$ cat src/rtl/cla_pkg.sv
// cla_pkg: shared definitions for the pipelined carry-lookahead adder.
// Provides default sizing, the stage-count helper (returns 0 when WIDTH is
// not a multiple of BLOCK so the top can refuse to elaborate), and the
// per-stage control payload that travels alongside the skewed data.
package cla_pkg;
   localparam int WIDTH_DEF = 64;
   localparam int BLOCK_DEF = 16;
   function automatic int stage_count(input int width, input int block);
      return (block > 0 && width > 0 && width % block == 0) ? width / block : 0;
   endfunction
   // carry is the carry out of the slice this stage resolved; c_msb is the
   // carry into that slice's top bit, only meaningful in the last stage.
   typedef struct packed {
      logic valid;
      logic sub;
      logic sat;
      logic carry;
      logic c_msb;
   } stage_ctrl_t;
endpackage

$ cat src/rtl/cla_block.sv
// cla_block: combinational BLOCK-bit carry-lookahead group.
// Ports: a, b   - slice operands (b already inverted for subtract)
//        ci     - carry into the group
//        s      - slice sum
//        co     - carry out of the group
//        c_msb  - carry into the group's most significant bit
module cla_block
   import cla_pkg::*;
#(
   parameter int BLOCK = BLOCK_DEF
) (
   input  logic [BLOCK-1:0] a,
   input  logic [BLOCK-1:0] b,
   input  logic             ci,
   output logic [BLOCK-1:0] s,
   output logic             co,
   output logic             c_msb
);
   logic [BLOCK-1:0] g;
   logic [BLOCK-1:0] p;
   logic [BLOCK:0]   c;
   logic             gg;
   logic             pp;
   // Each carry is the prefix group-generate of bits [i:0] plus the prefix
   // group-propagate of the same bits applied to ci, so no carry depends on
   // a neighbouring carry.
   always_comb begin
      g = a & b;
      p = a ^ b;
      gg = 1'b0;
      pp = 1'b1;
      c = '0;
      c[0] = ci;
      for (int i = 0; i < BLOCK; i++) begin
         gg = g[i] | (p[i] & gg);
         pp = p[i] & pp;
         c[i+1] = gg | (pp & ci);
      end
   end
   assign s     = p ^ c[BLOCK-1:0];
   assign co    = c[BLOCK];
   assign c_msb = c[BLOCK-1];
endmodule

$ cat src/rtl/pipelined_cla_adder.sv
// pipelined_cla_adder: WIDTH-bit add/subtract, one BLOCK-bit lookahead group
// per pipeline stage, valid/ready on both sides, latency WIDTH/BLOCK cycles.
// Ports: clk, rst (async, active-high)
//        in_valid/in_ready, a, b, cin (add only), sub  - operand beat
//        out_valid/out_ready, sum, cout, overflow      - result beat
//        sat - only with PIPE_CLA_SAT_EN: clamp to signed max/min on overflow
module pipelined_cla_adder
   import cla_pkg::*;
#(
   parameter int WIDTH = WIDTH_DEF,
   parameter int BLOCK = BLOCK_DEF
) (
   input  logic             clk,
   input  logic             rst,
   input  logic             in_valid,
   output logic             in_ready,
   input  logic [WIDTH-1:0] a,
   input  logic [WIDTH-1:0] b,
   input  logic             cin,
   input  logic             sub,
`ifdef PIPE_CLA_SAT_EN
   input  logic             sat,
`endif
   output logic             out_valid,
   input  logic             out_ready,
   output logic [WIDTH-1:0] sum,
   output logic             cout,
   output logic             overflow
);
   localparam int STAGES = stage_count(WIDTH, BLOCK);
   localparam int LAST   = STAGES - 1;

   if (STAGES == 0) begin : g_bad_cfg
      $error("pipelined_cla_adder: WIDTH must be a positive multiple of BLOCK");
   end

   stage_ctrl_t      ctrl_q [STAGES];
   stage_ctrl_t      ctrl_d [STAGES];
   logic [WIDTH-1:0] a_q    [STAGES];
   logic [WIDTH-1:0] a_d    [STAGES];
   logic [WIDTH-1:0] b_q    [STAGES];
   logic [WIDTH-1:0] b_d    [STAGES];
   logic [WIDTH-1:0] s_q    [STAGES];
   logic [WIDTH-1:0] s_d    [STAGES];
   logic [BLOCK-1:0] blk_a  [STAGES];
   logic [BLOCK-1:0] blk_b  [STAGES];
   logic [BLOCK-1:0] blk_s  [STAGES];
   logic             blk_ci [STAGES];
   logic             blk_co [STAGES];
   logic             blk_cm [STAGES];
   logic [WIDTH-1:0] b_eff;
   logic             cin_eff;
   logic             sat_in;
   logic             stall;

   // Subtraction is A + ~B + 1; cin is ignored in that mode.
   assign b_eff   = sub ? ~b : b;
   assign cin_eff = sub | cin;
`ifdef PIPE_CLA_SAT_EN
   assign sat_in  = sat;
`else
   assign sat_in  = 1'b0;
`endif

   assign out_valid = ctrl_q[LAST].valid;
   assign stall     = out_valid && !out_ready;
   assign in_ready  = !stall;

   for (genvar k = 0; k < STAGES; k++) begin : g_stage
      if (k == 0) begin : g_first
         assign blk_a[k]  = a[BLOCK-1:0];
         assign blk_b[k]  = b_eff[BLOCK-1:0];
         assign blk_ci[k] = cin_eff;
      end else begin : g_next
         assign blk_a[k]  = a_q[k-1][k*BLOCK +: BLOCK];
         assign blk_b[k]  = b_q[k-1][k*BLOCK +: BLOCK];
         assign blk_ci[k] = ctrl_q[k-1].carry;
      end
      cla_block #(.BLOCK(BLOCK)) u_blk (
         .a     (blk_a[k]),
         .b     (blk_b[k]),
         .ci    (blk_ci[k]),
         .s     (blk_s[k]),
         .co    (blk_co[k]),
         .c_msb (blk_cm[k])
      );
   end

   // Global stall: every stage holds; otherwise each stage takes the one
   // above it and fills in its own sum slice.
   always_comb begin
      for (int k = 0; k < STAGES; k++) begin
         ctrl_d[k] = ctrl_q[k];
         a_d[k]    = a_q[k];
         b_d[k]    = b_q[k];
         s_d[k]    = s_q[k];
      end
      if (!stall) begin
         ctrl_d[0] = '{valid: in_valid, sub: sub, sat: sat_in, carry: blk_co[0], c_msb: blk_cm[0]};
         a_d[0]    = a;
         b_d[0]    = b_eff;
         s_d[0]    = '0;
         s_d[0][BLOCK-1:0] = blk_s[0];
         for (int k = 1; k < STAGES; k++) begin
            ctrl_d[k]       = ctrl_q[k-1];
            ctrl_d[k].carry = blk_co[k];
            ctrl_d[k].c_msb = blk_cm[k];
            a_d[k]          = a_q[k-1];
            b_d[k]          = b_q[k-1];
            s_d[k]          = s_q[k-1];
            s_d[k][k*BLOCK +: BLOCK] = blk_s[k];
         end
      end
   end

   always_ff @(posedge clk or posedge rst) begin
      if (rst) begin
         for (int k = 0; k < STAGES; k++) begin
            ctrl_q[k] <= '0;
            a_q[k]    <= '0;
            b_q[k]    <= '0;
            s_q[k]    <= '0;
         end
      end else begin
         for (int k = 0; k < STAGES; k++) begin
            ctrl_q[k] <= ctrl_d[k];
            a_q[k]    <= a_d[k];
            b_q[k]    <= b_d[k];
            s_q[k]    <= s_d[k];
         end
      end
   end

   assign cout     = ctrl_q[LAST].carry;
   assign overflow = ctrl_q[LAST].carry ^ ctrl_q[LAST].c_msb;

`ifdef PIPE_CLA_SAT_EN
   localparam logic [WIDTH-1:0] SMAX = {1'b0, {(WIDTH-1){1'b1}}};
   localparam logic [WIDTH-1:0] SMIN = {1'b1, {(WIDTH-1){1'b0}}};
   // On overflow the wrapped sign is the inverse of the true sign.
   assign sum = (ctrl_q[LAST].sat && overflow) ? (s_q[LAST][WIDTH-1] ? SMAX : SMIN) : s_q[LAST];
`else
   assign sum = s_q[LAST];
`endif
endmodule

$ cat config.mk
export PLATFORM = ihp-sg13g2
export DESIGN_NAME = pipelined_cla_adder
export DESIGN_NICKNAME = d
export VERILOG_FILES = /design/src/rtl/cla_pkg.sv /design/src/rtl/cla_block.sv /design/src/rtl/pipelined_cla_adder.sv
export SDC_FILE = /design/constraint.sdc
export NUM_CORES = 1
export LEC_CHECK = 0
export BUFFER_PORTS_ARGS = -buffer_cell sg13g2_buf_4
export CAP_MARGIN = 5
export CORE_AREA = 18 18 281 284
export CTS_CLUSTER_DIAMETER = 40
export DETAILED_ROUTE_END_ITERATION = 8
export DIE_AREA = 0 0 299 302
export MAX_ROUTING_LAYER = Metal4
export PLACE_DENSITY = 0.81
export SLEW_MARGIN = 0
export SYNTH_ARGS = -nofsm -noshare
export SYNTH_HDL_FRONTEND = slang
export SYNTH_SLANG_ARGS = --single-unit
$ cat constraint.sdc
create_clock -name clk -period 8.04 [get_ports clk]
set_input_delay 1.608 -clock clk [delete_from_list [all_inputs] [get_ports clk]]
set_output_delay 1.608 -clock clk [all_outputs]
set_load 0.03 [all_outputs]
=== Word level (Yosys, flattened, before mapping) ===
Index checks and enable logic that the tools add are counted.
Widths: inputs -> output; s select.

* Register bits after elaboration: 553
* Input bits: 134

* Mux-type cells: 1
* Bitwise logic cells: 323
* Reductions and logical operators: 3

{| class="wikitable"
|+ Operators by type and width
! kind !! count
|-
| $and 1x1->1 || 184
|-
| $xor 16x16->16 || 8
|-
| $or 1x1->1 || 125
|-
| $and 16x16->16 || 4
|-
| $mux 64 || 1
|-
| $not 64->64 || 1
|-
| $logic_not 1->1 || 2
|-
| $logic_and 1x1->1 || 1
|-
| $xor 1x1->1 || 1
|}

=== Longest topological paths before layout ===
Gate-level depths: netlist of the first run.

* Depth in word-level cells: 34
* Gate-level depth with buffers: 15

=== Modules after synthesis ===
Synthesis of the first run repeated with hierarchy kept, for this count alone.

* Cells, all modules: 1,484
* Area total of the unflattened synthesis: 32,925.3 um2

{| class="wikitable"
|+ By module, submodules not included
! module !! instances !! cells each !! area each (um2)
|-
| pipelined_cla_adder || 1 || 904 || 26,858.6
|-
| cla_block || 4 || 145 || 1,516.7
|}

=== Worst setup path before layout of the first run ===
No wires, ideal clock.

* Path kind: input to output
* From: input out_ready
* To: output in_ready
* Arrival: 2,214 ps
* Data required time: 6,432 ps
* Setup slack: 4,218 ps
* Stages on the path: 5
* Path buffers: 3
* Cell sequence: nor2b_1 buf_8 inv_1 buf_1 buf_1

* Longest elaborated chain between the ends: 3

{| class="wikitable"
|+ Ends and longest elaborated chain
! element !! line !! source
|-
| start: declaration || pipelined_cla_adder.sv:25 || <nowiki>input logic out_ready,</nowiki>
|-
| $logic_not 1->1 || pipelined_cla_adder.sv:66 || <nowiki>assign stall = out_valid && !out_ready;</nowiki>
|-
| $logic_and 1x1->1 || pipelined_cla_adder.sv:66 ||
|-
| $logic_not 1->1 || - ||
|-
| end: declaration || pipelined_cla_adder.sv:16 || <nowiki>output logic in_ready,</nowiki>
|}

Every way passes these cells.

=== Worst setup path in the final report of the first run ===
Ends and elaborated chain as after synthesis.

==> metrics, run 1 <==
endpoints failing hold 0; vias per cell 6.33; Slew HR 86.1%; Post-CTS Setup Repair Bufs 0; DIE AREA 90300 um2; Initial Util 49.3%; drt total wl 59800 um; VDD IR max 3.17 mV; setup violators final 0; tapcells inserted 0; Tmin final 3980 ps; register area share after synthesis 51.6%; Final nets 2188; P_leak 2160 nW; vias in the first global route 14.0k; CP arrival 2370 ps; Main synth FF type dfrbpq_1; commonest non-fill, non-tap cell in the layout dfrbpq_1; Pre-Repair DR Iteration Count 5; first-pass GRT wire length 94400 um; Final GP Congestion 0.658; Multi-input gate area 13900 um2; Mapped Nets 2004; chip height 302 um; total CTS buffers 84; unrepaired setup endpoints after global routing no; layout cell share with drive strength beyond 1 16.4%; drt wl/cell 28.3 um; Fin Setup TNS 0 ps; Clock Latency Late Sink 410 ps; FP Rows 70; CTS tree done; status finished with violations; Crit path required time 6430 ps; initial antenna violation count 0; DRT antenna net count 0; leading area contributor after synthesis dfrbpq_1; Mapped Cells 1870; Yosys warning count 1; CTS sink cnt 361; pwr/cell area 211 nW/um2; commonest non-fill, non-tap cells in the layout dfrbpq_1, mux2_1, buf_4; post-synth top area share 51.6%; fill count 3322; crit share post-route 49.5%; Overall Global Routing Usage 12.0%; worst hold slack 280 ps; largest net degree at the start of global routing 17; fin. max-slew vios 0; Crit Path Category in -> out; measured slew at the worst slew-check pin 348 ps; hold buffers post-CTS 0; Avg Cell Area, Syn 18.3 um2; crit start category input port; Port Buffers 201; DRC 0; Clock Skew 8.97 ps; Remaining Overflow, GRT 0; H-tree lvl count 4; failing checks max-fanout violations; Max Freq 251 MHz; Layout area overhead 19.6%; Antenna diodes 0; number of synthesized register bits 361; Max Cap Viol 0; mapped cell area 34300 um2; Critical Path Sink Type output pin; cts repair resizes 0; Initial DRC Count 863; Max Root-Sink Buffers 3; top cells by area, synth dfrbpq_1, mux2_1, xnor2_1; pins over their fanout limit 1; io pins 202; worst min-delay path class reg -> reg; Netlist cell types 36; CP max FO 8; Reg clk slew, reported paths 20 ps; storage element area 17700 um2; via count 13.4k; Detail Placement HPWL 45200 um; Root Buffer buf_8; die width 299 um; core area 69500 um2
[synthesized netlist by cell type (18+ instances only)]
master    instances
dfrbpq_1        361
mux2_1          231
buf_1           215
nand2_1         163
o21ai_1         152
xnor2_1         137
nor2_1          112
a21oi_1          83
inv_1            42
xor2_1           42
nand3_1          31
a22oi_1          29
nor3_1           28
a221oi_1         26
and2_1           24
or2_1            22
a21o_1           21
buf_2            21
buf_8            19
nand2b_1         18
nor2b_1          18
[path summary, 6_finish.rpt]
kind	cells past startpoint	to	start	slack, ps
worst max-delay path	4	in_ready	out_ready	4060
worst min-delay path	2	b_q[233]	b_q[233]	280
worst max register to register	11	b_q[244]	out_valid	5510
worst min register to register	2	b_q[233]	b_q[233]	280
max in group asynchronous	8	sum[23]	rst	5060
min in group asynchronous	2	b_q[112]	rst	1530
[power by group]
| part | internal, mW | switching, mW |
|---|---|---|
| Combinational | 1.06 | 1.05 |
| Clock | 1.93 | 0.719 |
| Sequential | 3.52 | 0.391 |
| Total | 6.50 | 2.16 |
[cells by family after synthesis]
logic type,Yosys count,synth area share [%]
AO/OA/AOI/OAI,315,9.19
XOR/XNOR,179,7.58
buffers and inverters,314,7.86
flip-flops,361,51.6
multiplexers,231,12.2
AND/OR/NAND/NOR,470,11.5
[routing by layer]
metal | vias to the layer above | routed length, um | track usage [%]
Metal3 | 343 | 25000 | 13.0
Metal2 | 6082 | 32700 | 22.4
Metal4 | 0 | 2180 | 0.336
Metal5 | - | 0 | -
Metal1 | 6925 | - | -
[registers in the layout, indices dropped and copies added (netlist names)]
register / count
a_q: 96
b_q: 96
blk_ci: 3
cout: 1
ctrl_q: 4
out_valid: 1
s_q: 96
sum: 64
[cell type report]
| cell class | count | share of cell area (%) |
|---|---|---|
| Inverter | 44 | 0.602 |
| Multi-Input combinational cell | 1195 | 33.9 |
| Clock buffer | 110 | 11.7 |
| Sequential cell | 361 | 43.1 |
| Clock inverter | 32 | 0.553 |
| Timing Repair Buffer | 368 | 10.1 |
[per-stage QoR]
stage	util [%]	worst slack, ps	area, um2	std cells	power [mW]
detailed placement	51.7	4070	35900	1968	6.00
global route	59.0	3990	41000	2110	9.03
global placement	51.7	4070	35900	1968	5.91
finish	59.0	4060	41000	2110	8.66
floorplan	-	147	34300	1870	5.57
CTS	59.0	4040	41000	2110	8.69
[critical path, stage by stage]
cell and delay (ps):
buf_4 60, nor2b_1 270, inv_1 270, buf_4 150
(Power assumes the default switching activity.)
==> run 2, diff against run 1 <==
--- a/config.mk
+++ b/config.mk
@@ -5,14 +5,15 @@
 export SDC_FILE = /design/constraint.sdc
 export NUM_CORES = 1
 export LEC_CHECK = 0
+export ABC_AREA = 1
 export BUFFER_PORTS_ARGS = -buffer_cell sg13g2_buf_4
 export CAP_MARGIN = 5
-export CORE_AREA = 18 18 281 284
+export CORE_AREA = 18 18 265 268
 export CTS_CLUSTER_DIAMETER = 40
 export DETAILED_ROUTE_END_ITERATION = 8
-export DIE_AREA = 0 0 299 302
+export DIE_AREA = 0 0 283 286
 export MAX_ROUTING_LAYER = Metal4
-export PLACE_DENSITY = 0.81
+export PLACE_DENSITY = 0.78
 export SLEW_MARGIN = 0
 export SYNTH_ARGS = -nofsm -noshare
 export SYNTH_HDL_FRONTEND = slang
==> constraint.sdc (replaced) <==
create_clock -name clk -period 3.9 [get_ports clk]
set_input_delay 0.78 -clock clk [delete_from_list [all_inputs] [get_ports clk]]
set_output_delay 0.78 -clock clk [all_outputs]
set_load 0.03 [all_outputs]
==> run 2 against run 1 <==
  * The flow still finishes with violations (max-fanout violations)
  * Total power is 99% higher
  * Combinational power is 77% higher
  * Clock skew is 1.7 ps higher
  * First-iteration DRC count is 36% lower
  * Flip-flop and latch count stayed put
  * Synthesized cell count is 15% lower
  * Global-route usage is 0.42 points lower
  * Hold slack worse by 4.3 ps
  * Area after synthesis is 12% lower
  * Sequential power is 100% higher
  * Sequential share of layout area is 3.0 points higher
  * Largest cell class unchanged
  * Largest power group unchanged
==> metrics, run 2 <==
status finished with violations (unchanged); failing checks max-fanout violations (unchanged); Crit Path Category in -> reg (was in -> out); Initial DRC Count 554 (was 863); Slew HR 86.6% (was 86.1%); Port Buffers 201 (unchanged); Hold Crit Start ctrl_q[9] (was b_q[233]); Pwr Total 17.2 mW (was 8.66 mW); Overall Global Routing Usage 11.6% (was 12.0%); Regs by FF count a_q x96, b_q x96, s_q x96 (unchanged); Fin Setup TNS 0 ps (unchanged); Reg clk slew, reported paths 20 ps (about the same); Mapped Nets 1729 (was 2004); layout cell share with drive strength beyond 1 19.2% (was 16.4%); r2r setup slk 1630 ps (was 5510 ps); Critical Path Sink Type flip-flop (was output pin); drt wl/cell 26.2 um (was 28.3 um); Metal4 Usage GRT 0.118% (was 0.336%); Mapped Cells 1595 (was 1870); crit start category input port (unchanged); Crit path required time 4180 ps (was 6430 ps); Yosys warning count 1 (unchanged); unrepaired setup endpoints after global routing no (unchanged); H-tree lvl count 4 (unchanged); post-synth top area share 58.8% (was 51.6%); reg2reg path depth 19 (was 11); endpoints failing hold 0 (unchanged); worst slack at placement 867 ps (was 4070 ps); Antenna diodes 0 (unchanged); top-count cell post-synth dfrbpq_1 (unchanged); pwr/cell area 450 nW/um2 (was 211 nW/um2); Final GP Congestion 0.613 (was 0.658); crit share post-route 68.1%; DRC 0 (unchanged); routed length on Metal2 29500 um (was 32700 um); CP max FO 8 (unchanged); measured slew at the worst slew-check pin 336 ps (was 348 ps); Detail Placement HPWL 38500 um (was 45200 um); fin. max-slew vios 0 (unchanged); vias in the first global route 12.1k (was 14.0k); setup ws final 1240 ps (was 4060 ps); CTS sink cnt 361 (unchanged); Max Cap Viol 0 (unchanged); drt total wl 51400 um (was 59800 um); Layout area overhead 27.7% (was 19.6%); reg2reg end s_q[111] (was b_q[244]); chip height 286 um (was 302 um); Metal3 Usage GRT 12.1% (was 13.0%); Root Buffer buf_8 (unchanged); pins over their fanout limit 1 (unchanged); Initial Util 49.6% (was 49.3%); number of synthesized register bits 361 (unchanged); Metal3 Wirelength 20800 um (was 25000 um); FP Rows 65 (was 70); commonest non-fill, non-tap cells in the layout dfrbpq_1, nand2_1, buf_4 (was dfrbpq_1, mux2_1, buf_4); die width 283 um (was 299 um); mapped cell area 30100 um2 (was 34300 um2); commonest non-fill, non-tap cell in the layout dfrbpq_1 (unchanged); Max Freq 377 MHz; vias per cell 5.87 (was 6.33); leading area contributor after synthesis dfrbpq_1 (unchanged); VDD IR max 5.05 mV (was 3.17 mV); Final nets 2038 (was 2188); Main synth FF type dfrbpq_1 (unchanged); CP arrival 2940 ps (was 2370 ps); Post-CTS Setup Repair Bufs 0 (unchanged); Metal4 WL post-DR 1150 um (was 2180 um); DRT antenna net count 0 (unchanged); Remaining Overflow, GRT 0 (unchanged); worst min-delay path class reg -> reg (unchanged); Max Root-Sink Buffers 3 (unchanged); hold buffers post-CTS 0 (unchanged); CTS tree done (unchanged); via count 11.5k (was 13.4k); DIE AREA 80900 um2 (was 90300 um2); Clock Skew 10.7 ps (was 8.97 ps); hold endpoint out_valid (was b_q[233]); tapcells inserted 0 (unchanged); P_leak 1770 nW (was 2160 nW); Hold Path Depth 1 (was 2); Tmin final 2660 ps; core area 60600 um2 (was 69500 um2); Pre-Repair DR Iteration Count 5 (unchanged); top cells by count, synth dfrbpq_1, nand2_1, mux2_1 (was dfrbpq_1, mux2_1, buf_1); Avg Cell Area, Syn 18.8 um2 (was 18.3 um2); busiest grt layer Metal2 (unchanged); top cells by area, synth dfrbpq_1, mux2_1, nand2_1 (was dfrbpq_1, mux2_1, xnor2_1); R2R Path Start a_q[162] (was out_valid); setup violators final 0 (unchanged); Clock Latency Late Sink 400 ps (was 410 ps); initial antenna violation count 0 (unchanged); total CTS buffers 85 (was 84); cts repair resizes 0 (unchanged); largest net degree at the start of global routing 17 (unchanged); register area share after synthesis 58.8% (was 51.6%); Metal2 usage 22.5% (was 22.4%); first-pass GRT wire length 81700 um (was 94400 um); Netlist cell types 29 (was 36); io pins 202 (unchanged)
==> run 2: changes by cell type after synthesis, moves of 26 or more <==
cell / delta
nand2_1: +57
buf_1: -87
xnor2_1: -73
inv_1: +61
o21ai_1: -39
mux2_1: -60
a22oi_1: -26
nand3_1: +34
a221oi_1: -26
==> run 2: worst max-delay path, cell delays in order <==
cell	delay (ps)
buf_4	100
buf_1	230
xnor2_1	160
nand2b_1	110
nand2_1	70
nand3_1	100
nand3_1	80
nand3_1	100
nand3_1	70
nand3_1	100
nand3_1	80
nand3_1	110
nand3_1	80
nand3_1	100
nand3_1	70
nand3_1	130
nand3_1	70
nand2_1	90
nand2_2	60
nand2_1	60
nand2_2	40
nand3_1	90
nand2_1	40
==> run 2: power by group <==
| part | internal [mW] | switching, mW |
|---|---|---|
| clock | 4.18 | 1.51 |
| sequential | 7.23 | 0.613 |
| combinational | 1.79 | 1.93 |
==> run 2: worst max path at each step <==
| stage | endpoint | startpoint | slack (ps) | cells past startpoint |
|---|---|---|---|---|
| floorplan | a_q[112] | rst | 1350 | 1 |
| global placement | s_q[207] | sub | 970 | 23 |
| detailed placement | s_q[207] | sub | 870 | 23 |
| CTS | s_q[207] | sub | 1290 | 23 |
| global route | s_q[207] | sub | 1020 | 23 |
| finish | s_q[207] | sub | 1240 | 23 |
==> run 2: final cells by class <==
cell class,count,area [um2]
fill,2735,22300
multi-input combinational,993,10800
clock buffer,119,5070
sequential,361,17700
inverter,108,606
clock inverter,28,212
timing repair buffer,355,4040
==> run 2: metrics by stage <==
stage	area [um2]	util (%)	cells	hold slack, ps
after floorplan	30100	-	1595	263
after global placement	33100	54.6	1817	277
after detailed placement	33100	54.6	1817	281
after CTS	38400	63.3	1964	281
after global routing	38400	63.3	1964	294
final	38400	63.3	1964	276
==> run 2: kinds of logic (layout without fill, tap and decap cells) <==
group	after synthesis	count (layout)	synth area share [%]
buffers and inverters	241	610	5.37
AO/OA/AOI/OAI	216	216	6.59
AND/OR/NAND/NOR	487	487	13.1
XOR/XNOR	119	119	5.75
flip-flops	361	361	58.8
multiplexers	171	171	10.3
==> run 2: routing by layer <==
metal / vias to the layer above / part of all wire, %
Metal2: 5228 / 57
Metal3: 178 / 40
Metal5: - / 0
Metal1: 6125 / -
Metal4: 0 / 2.2
==> run 3, diff against run 2 <==
==> constraint.sdc (replaced) <==
create_clock -name clk -period 2.6 [get_ports clk]
set_input_delay 0.52 -clock clk [delete_from_list [all_inputs] [get_ports clk]]
set_output_delay 0.52 -clock clk [all_outputs]
set_load 0.03 [all_outputs]
==> run 3 against run 2 <==
  * The run still ends with max-fanout violations unresolved
  * Hold slack better by 8.2 ps
  * Sequential share of layout area up 1.0 points
  * Design area is 2.2% lower
  * Combinational power is 48% higher
  * Flip-flop and latch count unchanged
  * Global-route usage fell by 0.42 points
  * Wire length is 3.8% lower
  * Largest cell class unchanged
  * Clock power rose by 27%
  * Largest power group unchanged
==> metrics, run 3 (synthesized netlist as in run 2, its figures left out) <==
status finished with violations (unchanged); failing checks max-fanout violations (unchanged); CP max FO 7 (was 8); Critical Path Sink Type flip-flop (unchanged); Final GP Congestion 0.619 (was 0.613); Clock Latency Late Sink 390 ps (was 400 ps); io pins 202 (unchanged); Max Cap Viol 0 (unchanged); CTS tree done (unchanged); chip height 286 um (unchanged); Fin Setup TNS 0 ps (unchanged); r2r setup slk 420 ps (was 1630 ps); Crit Path Category in -> reg (unchanged); Slew HR 87.3% (was 86.6%); DRT antenna net count 0 (unchanged); P_leak 1790 nW (was 1770 nW); Detail Placement HPWL 38300 um (was 38500 um); Metal3 Wirelength 20000 um (was 20800 um); setup violators final 0 (unchanged); Overall Global Routing Usage 11.2% (was 11.6%); pwr/cell area 652 nW/um2 (was 450 nW/um2); Reg clk slew, reported paths 20 ps (about the same); first-pass GRT wire length 78800 um (was 81700 um); commonest non-fill, non-tap cell in the layout dfrbpq_1 (unchanged); Max Freq 451 MHz; tapcells inserted 0 (unchanged); DIE AREA 80900 um2 (unchanged); Port Buffers 201 (unchanged); VDD IR max 22.0 mV (was 5.05 mV); Pwr Total 24.5 mW (was 17.2 mW); Layout area overhead 24.9% (was 27.7%); initial antenna violation count 0 (unchanged); Root Buffer buf_8 (unchanged); commonest non-fill, non-tap cells in the layout dfrbpq_1, nand2_1, buf_4 (unchanged); layout cell share with drive strength beyond 1 18.2% (was 19.2%); Metal4 WL post-DR 992 um (was 1150 um); die width 283 um (unchanged); crit path max-delay cell type buf_1 (unchanged); measured slew at the worst slew-check pin 318 ps (was 336 ps); Crit path required time 2870 ps (was 4180 ps); crit start category input port (unchanged); drt wl/cell 25.4 um (was 26.2 um); cts repair resizes 0 (unchanged); Regs by FF count a_q x96, b_q x96, s_q x96 (unchanged); crit-path cells buf_4 -> buf_1 -> xor2_1 -> or2_1 -> nand2_1 -> nor2_2 -> nand3_1 -> nor2_2 -> inv_1 -> nor2b_2 -> nand3_1 -> or2_1 -> or2_1 -> nor2_2 -> a21oi_1 -> nand2_1 -> nand2_2 -> nand2_1 -> nand2_2 -> nand3_1 -> nand2_1 (was buf_4 -> buf_1 -> xnor2_1 -> nand2b_1 -> nand2_1 -> nand3_1 -> nand3_1 -> nand3_1 -> nand3_1 -> nand3_1 -> nand3_1 -> nand3_1 -> nand3_1 -> nand3_1 -> nand3_1 -> nand3_1 -> nand3_1 -> nand2_1 -> nand2_2 -> nand2_1 -> nand2_2 -> nand3_1 -> nand2_1); unrepaired setup endpoints after global routing no (unchanged); fill count 2833 (was 2735); Post-CTS Setup Repair Bufs 0 (unchanged); final core utilization 61.9% (was 63.3%); endpoints failing hold 0 (unchanged); via count 11.2k (was 11.5k); Initial DRC Count 618 (was 554); Initial Util 49.6% (unchanged); drt total wl 49400 um (was 51400 um); CP arrival 2480 ps (was 2940 ps); worst min-delay path class reg -> reg (unchanged); hold buffers post-CTS 0 (unchanged); core area 60600 um2 (unchanged); vias per cell 5.78 (was 5.87); fin. max-slew vios 0 (unchanged); pins over their fanout limit 1 (unchanged); CP max stage delay 210 ps (was 230 ps); Pre-Repair DR Iteration Count 5 (unchanged); placed cell count 1821 (was 1817); largest net degree at the start of global routing 17 (unchanged); Clock Skew 7.62 ps (was 10.7 ps); Antenna diodes 0 (unchanged); non-filler cells, final 1943 (was 1964); crit share post-route 85.3%; total CTS buffers 80 (was 85); DRC 0 (unchanged); H-tree lvl count 4 (unchanged); FP Rows 65 (unchanged); Tmin final 2220 ps; CTS sink cnt 361 (unchanged); Max Root-Sink Buffers 3 (unchanged); Final nets 2037 (was 2038); Remaining Overflow, GRT 0 (unchanged); routed length on Metal2 28500 um (was 29500 um); CP most frequent cell nand2_1 (was nand3_1); vias in the first global route 11.8k (was 12.1k)
==> run 3: changes by cell type in the layout (fill, tap and decap cells not counted) <==
| cell | before | now |
|---|---|---|
| buf_16 | 104 | 87 |
| inv_2 | 22 | 11 |
| inv_1 | 107 | 116 |
| buf_1 | 154 | 149 |
| buf_2 | 0 | 5 |
| buf_4 | 201 | 203 |
| buf_8 | 15 | 13 |
| inv_4 | 7 | 5 |
==> run 3: worst max-delay path, delay by kind of cell <==
kind	cells	cell delay (ps)
xor gates and xnor gates	1	190
buffers and inverters	3	350
and+or+nand+nor	16	1360
AOI/OAI and AO/OA	1	70
==> run 3: area by class of cell <==
cell class	instances	area [um2]	area share [%]
timing repair buffer	359	4120	11.0
multi-input combinational	993	10800	28.7
sequential	361	17700	47.1
inverter	108	606	1.61
clock buffer	98	4210	11.2
clock inverter	24	160	0.425
==> run 3: final timing paths <==
| check | start | to | cells past startpoint |
|---|---|---|---|
| max in group asynchronous | rst | a_q[183] | 6 |
| min reg2reg | ctrl_q[9] | out_valid | 1 |
| max | sub | s_q[207] | 21 |
| max reg2reg | a_q[112] | sum[63] | 21 |
| min | ctrl_q[9] | out_valid | 1 |
| min in group asynchronous | rst | s_q[107] | 2 |
==> run 3: report_power, final <==
| group | total, mW | switching [mW] | internal (mW) |
|---|---|---|---|
| Clock | 7.21 | 2.01 | 5.20 |
| Sequential | 11.8 | 0.908 | 10.9 |
| Combinational | 5.51 | 2.81 | 2.69 |
| Total | 24.5 | 5.73 | 18.7 |
==> run 3: through the flow <==
step / area (um2) / setup slack [ps] / hold slack, ps
4_1_cts: 37500 / 411 / 259
2_1_floorplan: 30100 / 308 / 263
5_1_grt: 37500 / 91.8 / 262
3_5_place_dp: 33200 / -2.91 / 281
6_report: 37500 / 381 / 284
3_3_place_gp: 33200 / 135 / 277
==> run 3: routing by layer <==
metal | up-vias | share of wire [%] | global-route usage [%]
Metal5 | - | 0 | -
Metal2 | 4988 | 58 | 21.4
Metal1 | 6114 | - | -
Metal3 | 132 | 40 | 11.8
Metal4 | 0 | 2.0 | 0.194
